--- src/rtl/fetch_unit_if.sv ---
// Instruction-memory read handshake between fetch_unit (master) and the instruction memory (slave).
interface fetch_unit_if;
   logic        imem_req_o;
   logic [31:0] imem_addr_o;
   logic        imem_ack_i;
   logic [31:0] imem_rdata_i;

   modport master (output imem_req_o, output imem_addr_o, input imem_ack_i, input imem_rdata_i);
   modport slave  (input imem_req_o, input imem_addr_o, output imem_ack_i, output imem_rdata_i);
endinterface

--- src/rtl/fetch_unit.sv ---
// Instruction-fetch stage: one outstanding imem read, holds the fetched word until consumed.
// Optional FETCH_STALL_CNT_EN adds stall-cycle and redirect counters.
//
// state   | meaning
// IDLE    | just out of reset, request starts next cycle
// FETCH   | imem_req_o high, waiting for ack at fetch_pc
// DISCARD | request dropped after a redirect, swallowing the stale ack
// HOLD    | valid_o high, waiting for downstream to consume
module fetch_unit #(
   parameter logic [31:0] RESET_PC = 32'h0000_0000
) (
   input  logic        clk,
   input  logic        rst,
   fetch_unit_if.master imem,
   input  logic        pause_i,
   input  logic        redirect_i,
   input  logic [31:0] redirect_pc_i,
   output logic [31:0] pc_o,
   output logic [31:0] inst_o,
   output logic        valid_o,
   output logic        fetch_stall_o
`ifdef FETCH_STALL_CNT_EN
   ,
   output logic [31:0] stall_cnt_o,
   output logic [15:0] redirect_cnt_o
`endif
);

   typedef enum logic [1:0] {IDLE, FETCH, DISCARD, HOLD} state_t;

   state_t      state_q, state_d;
   logic [31:0] fetch_pc_q, fetch_pc_d;
   logic [31:0] pc_q, pc_d;
   logic [31:0] inst_q, inst_d;
   logic        valid_q, valid_d;
   logic [31:0] target;

   assign target = {redirect_pc_i[31:2], 2'b00};

   always_ff @(posedge clk or negedge rst) begin
      if (!rst) begin
         state_q    <= IDLE;
         fetch_pc_q <= RESET_PC;
         pc_q       <= RESET_PC;
         inst_q     <= 32'h0;
         valid_q    <= 1'b0;
      end else begin
         state_q    <= state_d;
         fetch_pc_q <= fetch_pc_d;
         pc_q       <= pc_d;
         inst_q     <= inst_d;
         valid_q    <= valid_d;
      end
   end

   always_comb begin
      state_d    = state_q;
      fetch_pc_d = fetch_pc_q;
      pc_d       = pc_q;
      inst_d     = inst_q;
      valid_d    = valid_q;
      unique case (state_q)
         IDLE: begin
            state_d = FETCH;
            if (redirect_i) fetch_pc_d = target;
         end
         FETCH: begin
            if (imem.imem_ack_i) begin
               if (redirect_i) begin
                  // Redirect wins over the arriving word; a fresh request goes out at the target.
                  fetch_pc_d = target;
               end else begin
                  inst_d     = imem.imem_rdata_i;
                  pc_d       = fetch_pc_q;
                  valid_d    = 1'b1;
                  fetch_pc_d = fetch_pc_q + 32'd4;
                  state_d    = HOLD;
               end
            end else if (redirect_i) begin
               fetch_pc_d = target;
               state_d    = DISCARD;
            end
         end
         DISCARD: begin
            if (redirect_i) fetch_pc_d = target;
            if (imem.imem_ack_i) state_d = FETCH;
         end
         HOLD: begin
            if (redirect_i) begin
               valid_d    = 1'b0;
               fetch_pc_d = target;
               state_d    = FETCH;
            end else if (!pause_i) begin
               valid_d = 1'b0;
               state_d = FETCH;
            end
         end
         default: state_d = IDLE;
      endcase
   end

   assign imem.imem_req_o  = (state_q == FETCH);
   assign imem.imem_addr_o = fetch_pc_q;
   assign pc_o             = pc_q;
   assign inst_o           = inst_q;
   assign valid_o          = valid_q;
   assign fetch_stall_o    = ~valid_q;

`ifdef FETCH_STALL_CNT_EN
   logic [31:0] stall_cnt_q;
   logic [15:0] redirect_cnt_q;

   always_ff @(posedge clk or negedge rst) begin
      if (!rst) begin
         stall_cnt_q    <= 32'h0;
         redirect_cnt_q <= 16'h0;
      end else begin
         if (!valid_q && (stall_cnt_q != 32'hFFFF_FFFF)) stall_cnt_q <= stall_cnt_q + 32'd1;
         if (redirect_i) redirect_cnt_q <= redirect_cnt_q + 16'd1;
      end
   end

   assign stall_cnt_o    = stall_cnt_q;
   assign redirect_cnt_o = redirect_cnt_q;
`endif

endmodule
--- src/flat_wrapper.sv ---
// flat-port wrapper written by rule: the top's interface ports become plain ports
module fetch_unit_flat 
#(
   parameter logic [31:0] RESET_PC = 32'h0000_0000
)
  (clk, rst, pause_i, redirect_i, redirect_pc_i, pc_o, inst_o, valid_o, fetch_stall_o, imem_imem_req_o, imem_imem_addr_o, imem_imem_ack_i, imem_imem_rdata_i);
  fetch_unit_if imem_i ();
  input  logic clk;
  input  logic rst;
  input  logic pause_i;
  input  logic redirect_i;
  input  logic [31:0] redirect_pc_i;
  output logic [31:0] pc_o;
  output logic [31:0] inst_o;
  output logic valid_o;
  output logic fetch_stall_o;
  output wire logic [$bits(imem_i.imem_req_o)-1:0] imem_imem_req_o;
  output wire logic [$bits(imem_i.imem_addr_o)-1:0] imem_imem_addr_o;
  input wire logic [$bits(imem_i.imem_ack_i)-1:0] imem_imem_ack_i;
  input wire logic [$bits(imem_i.imem_rdata_i)-1:0] imem_imem_rdata_i;
  assign imem_imem_req_o = imem_i.imem_req_o;
  assign imem_imem_addr_o = imem_i.imem_addr_o;
  assign imem_i.imem_ack_i = imem_imem_ack_i;
  assign imem_i.imem_rdata_i = imem_imem_rdata_i;
  fetch_unit #(.RESET_PC(RESET_PC)) u_core (.clk(clk), .rst(rst), .imem(imem_i), .pause_i(pause_i), .redirect_i(redirect_i), .redirect_pc_i(redirect_pc_i), .pc_o(pc_o), .inst_o(inst_o), .valid_o(valid_o), .fetch_stall_o(fetch_stall_o));
endmodule
--- config.mk ---
export PLATFORM = ihp-sg13g2
export DESIGN_NAME = fetch_unit_flat
export DESIGN_NICKNAME = d
export VERILOG_FILES = /design/src/rtl/fetch_unit_if.sv /design/src/rtl/fetch_unit.sv /design/src/flat_wrapper.sv
export SDC_FILE = /design/constraint.sdc
export NUM_CORES = 1
export LEC_CHECK = 0
export BUFFER_PORTS_ARGS = -buffer_cell sg13g2_buf_2
export CAP_MARGIN = 30
export CORE_MARGIN = 35
export CORE_UTILIZATION = 36
export CTS_CLUSTER_SIZE = 8
export DETAILED_ROUTE_END_ITERATION = 16
export PLACE_DENSITY = 0.61
export SLEW_MARGIN = 40
export SYNTH_ARGS = -nofsm -noshare
export SYNTH_HDL_FRONTEND = slang
export SYNTH_SLANG_ARGS = --single-unit
--- constraint.sdc ---
create_clock -name clk -period 2.6 [get_ports clk]
set_input_delay 0.39 -clock clk [delete_from_list [all_inputs] [get_ports clk]]
set_output_delay 0.39 -clock clk [all_outputs]
set_load 0.1 [all_outputs]
==> key figures, run 1 <==
Floorplan
  – Tapcells inserted: 0
  – Die area: 47000 um2
  – Initial core utilization: between 30% and 40%
  – Core region area: between 20000 and 25000 um2
  – Die Height: 216.8 um
  – # IOs: 168
  – Die Wd: approximately 220 um
  – Site row count: 38

Pwr
  – Sw power: around 2.2 mW
  – Sequential power share: about 44%
  – Power share of the combinational group: 33.3%
  – Maximum VDD drop: approximately 11000 uV
  – Pwr dens: roughly 600 nW/um2
  – Sw Share: 36.13%
  – Internal Power: approximately 3.9 mW
  – Clock Power Share: a little under a quarter
  – Power Total: 6.141 mW
  – Leak: 751.3 nW

Routing
  – Antenna-violating nets left: 0
  – Vias per cell: between 5 and 6
  – Via count: between 3000 and 4000
  – Drt initial violations: approximately 120
  – Drt total wl: 20.11 mm
  – DRC errors left: 0
  – Post-DR wirelength/cell: 35.85 um
  – Pre-antenna DRT Iters: 4

Critical path
  – WS Path Type: reg2reg
  – Worst EP arrival: roughly 1.8 ns
  – Critical-path top delay cell: nor4_2
  – Crit path top cell by count: nand4_1
  – Crit end category: flip-flop
  – Critical path data required time: about 2.8 ns
  – Slowest stage delay, CP: 0.36 ns
  – Startpoint types: flip-flop
  – Crit-path max FO: 6
  – Critical path, cell by cell: nand4_1 -> nor4_2 -> buf_1 -> nand4_1 -> xor2_1 -> o21ai_1

Final layout
  – Post-layout nets: between 600 and 700
  – Layout fillers: ~1200
  – Sequential Area: just under 5000 um2
  – Layout area overhead: 31.86%
  – Layout cell share with drive strength beyond 1: between 30% and 40%
  – Most common cell after layout, fill and taps aside: buf_2
  – Most frequent cells in the layout: buf_2, dfrbpq_1, mux2_1
  – Diodes inserted: 0
  – Multi-input logic area: approximately 2700 um2

Yosys
  – Avg Cell Area, Syn: 22.42 um2
  – Gate Count Post-Synth: roughly 350
  – Seq/Total Area, Yosys: between 60% and 70%
  – Syn. warnings: 1
  – Synthesized flop and latch total: roughly 100
  – Synth cell types: 25
  – Synth Cell Area: ~7800 um2
  – Syn_nets: roughly 420

Clocking
  – Post-CTS Hold Buffers: 0
  – CTS sink cnt: 99
  – Clock Tree Root: buf_8
  – H-Tree Depth: 4
  – Worst-Skew Late Latency: 0.29 ns
  – Maximum clock path buffer count: 2
  – Post-CTS sizing: 0
  – Post-CTS Setup Inserts: 0
  – Reg clk slew, reported paths: 0.03 ns
  – Cts bufs inserted: 17
  – CTS tree: built

STA
  – Relative slew margins: between 80 and 90%
  – Max Freq: just over 600 MHz
  – Skew final: between 0.005 and 0.006 ns
  – Final worst path period need: roughly 1.6 ns
  – Final Setup Violations: 0
  – Unrepaired setup endpoints after global routing: false
  – Slew Viols, Final: 0
  – Setup TNS: 0 ns
  – Final count of hold timing violations: 0
  – Tightest Pin Transition: 0.3375 ns
  – Max-fanout violation count: 1
  – Crit share post-route: a little over three fifths

Placed design
  – Placer congestion estimate: approximately 0.58
  – Post-DP HPWL: about 17 mm
  – I/O Buffers: 165

Global routing
  – Via count of the first global-routing pass: between 3000 and 4000
  – Total track usage: around 5.6%
  – First-pass GRT wire length: a little under 30 mm
  – Initial antenna violation count: 0
  – Pin count of the biggest net entering global routing: 17
  – GRT overflow: 0

Run
  – Max cap viols: 0

Status
  – Status: finished with violations
  – Failing checks: max-fanout violations

Worst hold path
  – Worst hold path class: in2reg
==> critical path, delay by kind of cell, from the launching register on <==
kind	cells	cell delay (ns)
xor gates and xnor gates	1	0.13
AOI/OAI and AO/OA	1	0.09
and+or+nand+nor	3	0.82
buffers and inverters	1	0.21
DFF	1	0.24
==> sequential cells by signal (all words and copies together), names as in the netlist <==
| signal | count |
|---|---|
| u_core.valid_o | 1 |
| u_core.pc_o | 32 |
| u_core.imem.imem_addr_o | 32 |
| u_core.state_q | 2 |
| u_core.inst_o | 32 |
==> path summary, 6_finish.rpt <==
kind                                                         from                                      to  slack (ns)  cells past startpoint
max in group asynchronous                                     rst            u_core.inst_o[8]$_DFFE_PN0P_        1.54                      4
hold reg to reg            u_core.imem.imem_addr_o[0]$_DFFE_PN0P_  u_core.imem.imem_addr_o[0]$_DFFE_PN0P_        0.29                      1
setup / recovery             u_core.imem.imem_addr_o[2]$_DFF_PN0_   u_core.imem.imem_addr_o[18]$_DFF_PN0_        0.98                      6
hold / removal                                  redirect_pc_i[25]   u_core.imem.imem_addr_o[25]$_DFF_PN0_        0.26                      3
min in group asynchronous                                     rst              u_core.pc_o[5]$_DFFE_PN0P_        0.36                      1
setup reg to reg             u_core.imem.imem_addr_o[2]$_DFF_PN0_   u_core.imem.imem_addr_o[18]$_DFF_PN0_        0.98                      6
==> area by class of cell <==
class	instances	share of cell area [%]
Clock inverter	13	0.6919
Sequential cell	99	47.42
Inverter	7	0.3725
Multi-Input combinational cell	223	26.82
Clock buffer	17	7.327
Timing Repair Buffer	202	17.37
==> cell usage after synthesis <==
cell,count,area share (%)
a22oi_1,2,0.28
and4_1,3,0.56
nor2b_1,3,0.35
nand3b_1,1,0.16
nand4_1,7,0.98
nor3_1,9,1.1
nand2_1,39,3.6
or4_1,2,0.37
nand3_1,12,1.4
a21o_1,2,0.33
xnor2_1,15,2.8
buf_2,1,0.12
mux2_1,62,15
a21oi_1,1,0.12
nand2b_1,4,0.47
xor2_1,14,2.6
or2_1,1,0.12
nor4_2,1,0.28
dfrbpq_1,99,63
mux2_2,1,0.26
nor2_1,7,0.65
buf_1,16,1.5
nor4_1,3,0.42
o21ai_1,34,4.0
inv_1,7,0.49
==> stage by stage <==
stage / utilization (%) / setup WS (ns) / area (um2) / hold WS [ns] / instances
floorplan: - / 0.9010 / 7757 / 0.2957 / 346
global placement: 44.74 / 0.9025 / 9408 / 0.2795 / 531
detailed placement: 44.74 / 0.8320 / 9408 / 0.2780 / 531
CTS: 48.64 / 0.9557 / 10230 / 0.2466 / 561
global route: 48.64 / 0.8194 / 10230 / 0.2332 / 561
finish: 48.64 / 0.9759 / 10230 / 0.2590 / 561
==> power groups by stage <==
stage	clock (mW)	combinational (mW)	sequential, mW
floorplan	0	0.311	3.97
global placement	0	2.06	2.70
detailed placement	0	2.07	2.71
CTS	1.43	2.08	2.70
global route	1.48	2.13	2.73
finish	1.40	2.05	2.70
==> kinds of logic after synthesis <==
| group | Yosys count | share of synthesized area (%) |
|---|---|---|
| buffers and inverters | 24 | 2.105 |
| AOI/OAI and AO/OA | 39 | 4.701 |
| DFF | 99 | 62.53 |
| xor gates and xnor gates | 29 | 5.427 |
| muxes | 63 | 14.76 |
| and+or+nand+nor | 92 | 10.48 |
==> layer usage <==
layer / GRT usage, % / routed length, um
Metal5: 0 / 0
Metal3: 10.30 / 10060
Metal2: 12.43 / 9975
Metal4: 0 / 75
Note: power is estimated with default switching activity, not from simulation.
==> run 2, diff against run 1 <==
--- a/config.mk
+++ b/config.mk
@@ -11,7 +11,7 @@
 export CORE_UTILIZATION = 36
 export CTS_CLUSTER_SIZE = 8
 export DETAILED_ROUTE_END_ITERATION = 16
-export PLACE_DENSITY = 0.61
+export PLACE_DENSITY = 0.64
 export SLEW_MARGIN = 40
 export SYNTH_ARGS = -nofsm -noshare
 export SYNTH_HDL_FRONTEND = slang
==> constraint.sdc (replaced) <==
create_clock -name clk -period 1.4 [get_ports clk]
set_input_delay 0.21 -clock clk [delete_from_list [all_inputs] [get_ports clk]]
set_output_delay 0.21 -clock clk [all_outputs]
set_load 0.1 [all_outputs]
==> run 2 against run 1 <==
  * The flow still finishes with violations (max-fanout violations)
  * First-iteration DRC count down 3.4%
  * Maximum frequency up 25%
  * Sequential power up 86%
  * Power up 87%
==> key figures, run 2 (synthesis gave the netlist of run 1 again) <==
Status
  – Status: finished with violations
  – Failing checks: max-fanout violations

Critical path
  – Worst r2r dst: u_core.imem.imem_addr_o[13]$_DFF_PN0_
  – Critical path, cell by cell: nand4_1 -> buf_2 -> nor4_2 -> buf_4 -> buf_2 -> nand2_1 -> xor2_1 -> o21ai_1
  – Critical path data required time: 1.57 ns (-1.19 ns)
  – WP buf/inv: 3 (+2)
  – Critical-path top delay cell: dfrbpq_2
  – Worst reg2reg path depth: 8 (+2)
  – Startpoint types: flip-flop
  – Crit end category: flip-flop
  – Crit-path max FO: 8 (+2)
  – Largest delay contributor family on the critical path: buffers and inverters
  – Critical R2R Launch: u_core.imem.imem_addr_o[4]$_DFF_PN0_
  – Slowest stage delay, CP: 0.21 ns (-0.15 ns)
  – Worst EP arrival: 1.46 ns (-0.33 ns)
  – WS Path Type: reg2reg
  – Crit path top cell by count: buf_2
  – FF-to-FF setup slack: 0.11 ns (-0.87 ns)

Routing
  – Post-DR wirelength/cell: 34.26 um (-4.4%)
  – Top layer used by detailed routing: Metal4
  – Vias per cell: 5.590 (-3.5%)
  – Antenna-violating nets left: 0 (unchanged)
  – Drt total wl: 20.05 mm (-0.34%)
  – DRC errors left: 0 (unchanged)
  – Drt initial violations: 114 (-3.4%)
  – Metal3 wire length: 10.25 mm (+1.8%)
  – Metal4 WL: 55 um (-27%)
  – Wl on Metal2: 9.743 mm (-2.3%)
  – Via count: 3270 (+0.65%)
  – Pre-antenna DRT Iters: 4 (unchanged)

Floorplan
  – Initial core utilization: 36.89% (unchanged)
  – Die Height: 216.8 um (unchanged)
  – Tapcells inserted: 0 (unchanged)
  – Site row count: 38 (unchanged)
  – # IOs: 168 (unchanged)
  – Core region area: 21030 um2 (unchanged)
  – Die area: 47000 um2 (unchanged)
  – Die Wd: 216.8 um (unchanged)

Global routing
  – Pin count of the biggest net entering global routing: 17 (unchanged)
  – Initial antenna violation count: 0 (unchanged)
  – GRT overflow: 0 (unchanged)
  – First-pass GRT wire length: 29.10 mm (+0.18%)
  – Via count of the first global-routing pass: 3676 (+1.6%)
  – Total track usage: 5.660% (+0.022 points)

STA
  – Skew final: 0.003072 ns (-0.001975 ns)
  – Slew Viols, Final: 0 (unchanged)
  – Max-fanout violation count: 1 (unchanged)
  – Max Freq: 772.3 MHz (+25%)
  – Final worst path period need: 1.295 ns (-0.3293 ns)
  – Final Setup Violations: 0 (unchanged)
  – Unrepaired setup endpoints after global routing: false
  – Crit share post-route: 92.49% (+30 points)
  – Final count of hold timing violations: 0 (unchanged)
  – Tightest Pin Transition: 0.2388 ns (-0.09865 ns)
  – Relative slew margins: 90.47% (+3.9 points)
  – Final setup margin: 0.1051 ns (-0.8707 ns)

Clocking
  – Cts bufs inserted: 17 (unchanged)
  – Reg clk slew, reported paths: 0.03 ns (about the same)
  – CTS sink cnt: 99 (unchanged)
  – Maximum clock path buffer count: 2 (unchanged)
  – CTS tree: built
  – H-Tree Depth: 4 (unchanged)
  – Worst-Skew Late Latency: 0.30 ns (about the same)
  – Clock Tree Root: buf_8

Final layout
  – Post-layout nets: 641 (+3.6%)
  – Diodes inserted: 0 (unchanged)
  – Layout fillers: 1194 (+0.84%)
  – Most common cell after layout, fill and taps aside: buf_2
  – Layout area overhead: 35.58%
  – Most frequent cells in the layout: buf_2, dfrbpq_1, mux2_1
  – Final cell count without fillers: 585 (+4.3%)
  – Layout cell share with drive strength beyond 1: 37.78% (+4.4 points)

Worst hold path
  – Hold Path Depth: 3 (unchanged)
  – Hold Path End: u_core.imem.imem_addr_o[28]$_DFF_PN0_
  – Worst hold path class: in2reg
  – HP Start: redirect_pc_i[28]

Pwr
  – Leak: 732.4 nW (-2.5%)
  – Pwr dens: 1091 nW/um2 (+82%)
  – Maximum VDD drop: 17000 uV (+51%)
  – Power Total: 11.47 mW (+87%)

Placed design
  – Pre-CTS WS: 0.07368 ns (-0.7583 ns)
  – I/O Buffers: 165 (unchanged)
  – Post-DP HPWL: 16.66 mm (+0.29%)
  – Placer congestion estimate: 0.5795 (+0.77%)
  – Placed cell count: 551 (+3.8%)

Run
  – Max cap viols: 0 (unchanged)
==> run 2: worst max path at each step <==
stage | from | endpoint | slack (ns) | cells past startpoint
6_report | u_core.imem.imem_addr_o[4]$_DFF_PN0_ | u_core.imem.imem_addr_o[13]$_DFF_PN0_ | 0.11 | 8
5_1_grt | u_core.imem.imem_addr_o[4]$_DFF_PN0_ | u_core.imem.imem_addr_o[21]$_DFF_PN0_ | 0.008 | 7
4_1_cts | u_core.imem.imem_addr_o[4]$_DFF_PN0_ | u_core.imem.imem_addr_o[13]$_DFF_PN0_ | 0.05 | 8
3_5_place_dp | u_core.imem.imem_addr_o[2]$_DFF_PN0_ | u_core.imem.imem_addr_o[13]$_DFF_PN0_ | 0.07 | 8
3_3_place_gp | imem_imem_ack_i | u_core.pc_o[13]$_DFFE_PN0P_ | 0.08 | 7
2_1_floorplan | u_core.imem.imem_addr_o[2]$_DFF_PN0_ | u_core.imem.imem_addr_o[21]$_DFF_PN0_ | -0.05 | 5
==> run 2: repair_timing <==
action                                 CTS  global route
hold buffers                             0             0
resized for setup                        0             2
endpoints found under the hold margin    0             0
setup endpoints to repair                0             4
setup buffers                            0             2
==> run 2: worst reg2reg max path: cells and delay by family (launching register included) <==
family          cells  stage delay, ns
flops               1            0.21
compound gates      1            0.08
simple gates        3            0.38
xor+xnor            1            0.11
buf+inv             3            0.39
==> run 2: final cells by class <==
cell class	count	area, um2	area share [%]
Multi-Input combinational cell	223	2747	26.12
Timing Repair Buffer	224	2009	19.10
Inverter	7	38.10	0.3623
Sequential cell	99	4888	46.48
Clock inverter	13	70.76	0.6729
Clock buffer	19	763.9	7.264
==> run 2: metrics by stage <==
stage	setup TNS (ns)	area [um2]	hold WS [ns]	util (%)
after global routing	0	10520	0.05564	50.01
final	0	10520	0.07552	50.01
after global placement	0	9663	0.2785	45.95
after detailed placement	0	9663	0.2821	45.95
after floorplan	-0.1644	7798	0.2914	-
after CTS	0	10500	0.05245	49.92
==> run 2: where the power goes <==
group	internal (mW)	switching, mW
combinational	0.847	3.00
clock	1.75	0.859
sequential	4.74	0.271
==> run 2: routing by layer <==
| layer | up-vias | track usage (%) |
|---|---|---|
| Metal4 | 0 | 0 |
| Metal1 | 1752 | - |
| Metal3 | 12 | 10.59 |
| Metal2 | 1506 | 12.16 |
| Metal5 | - | 0 |
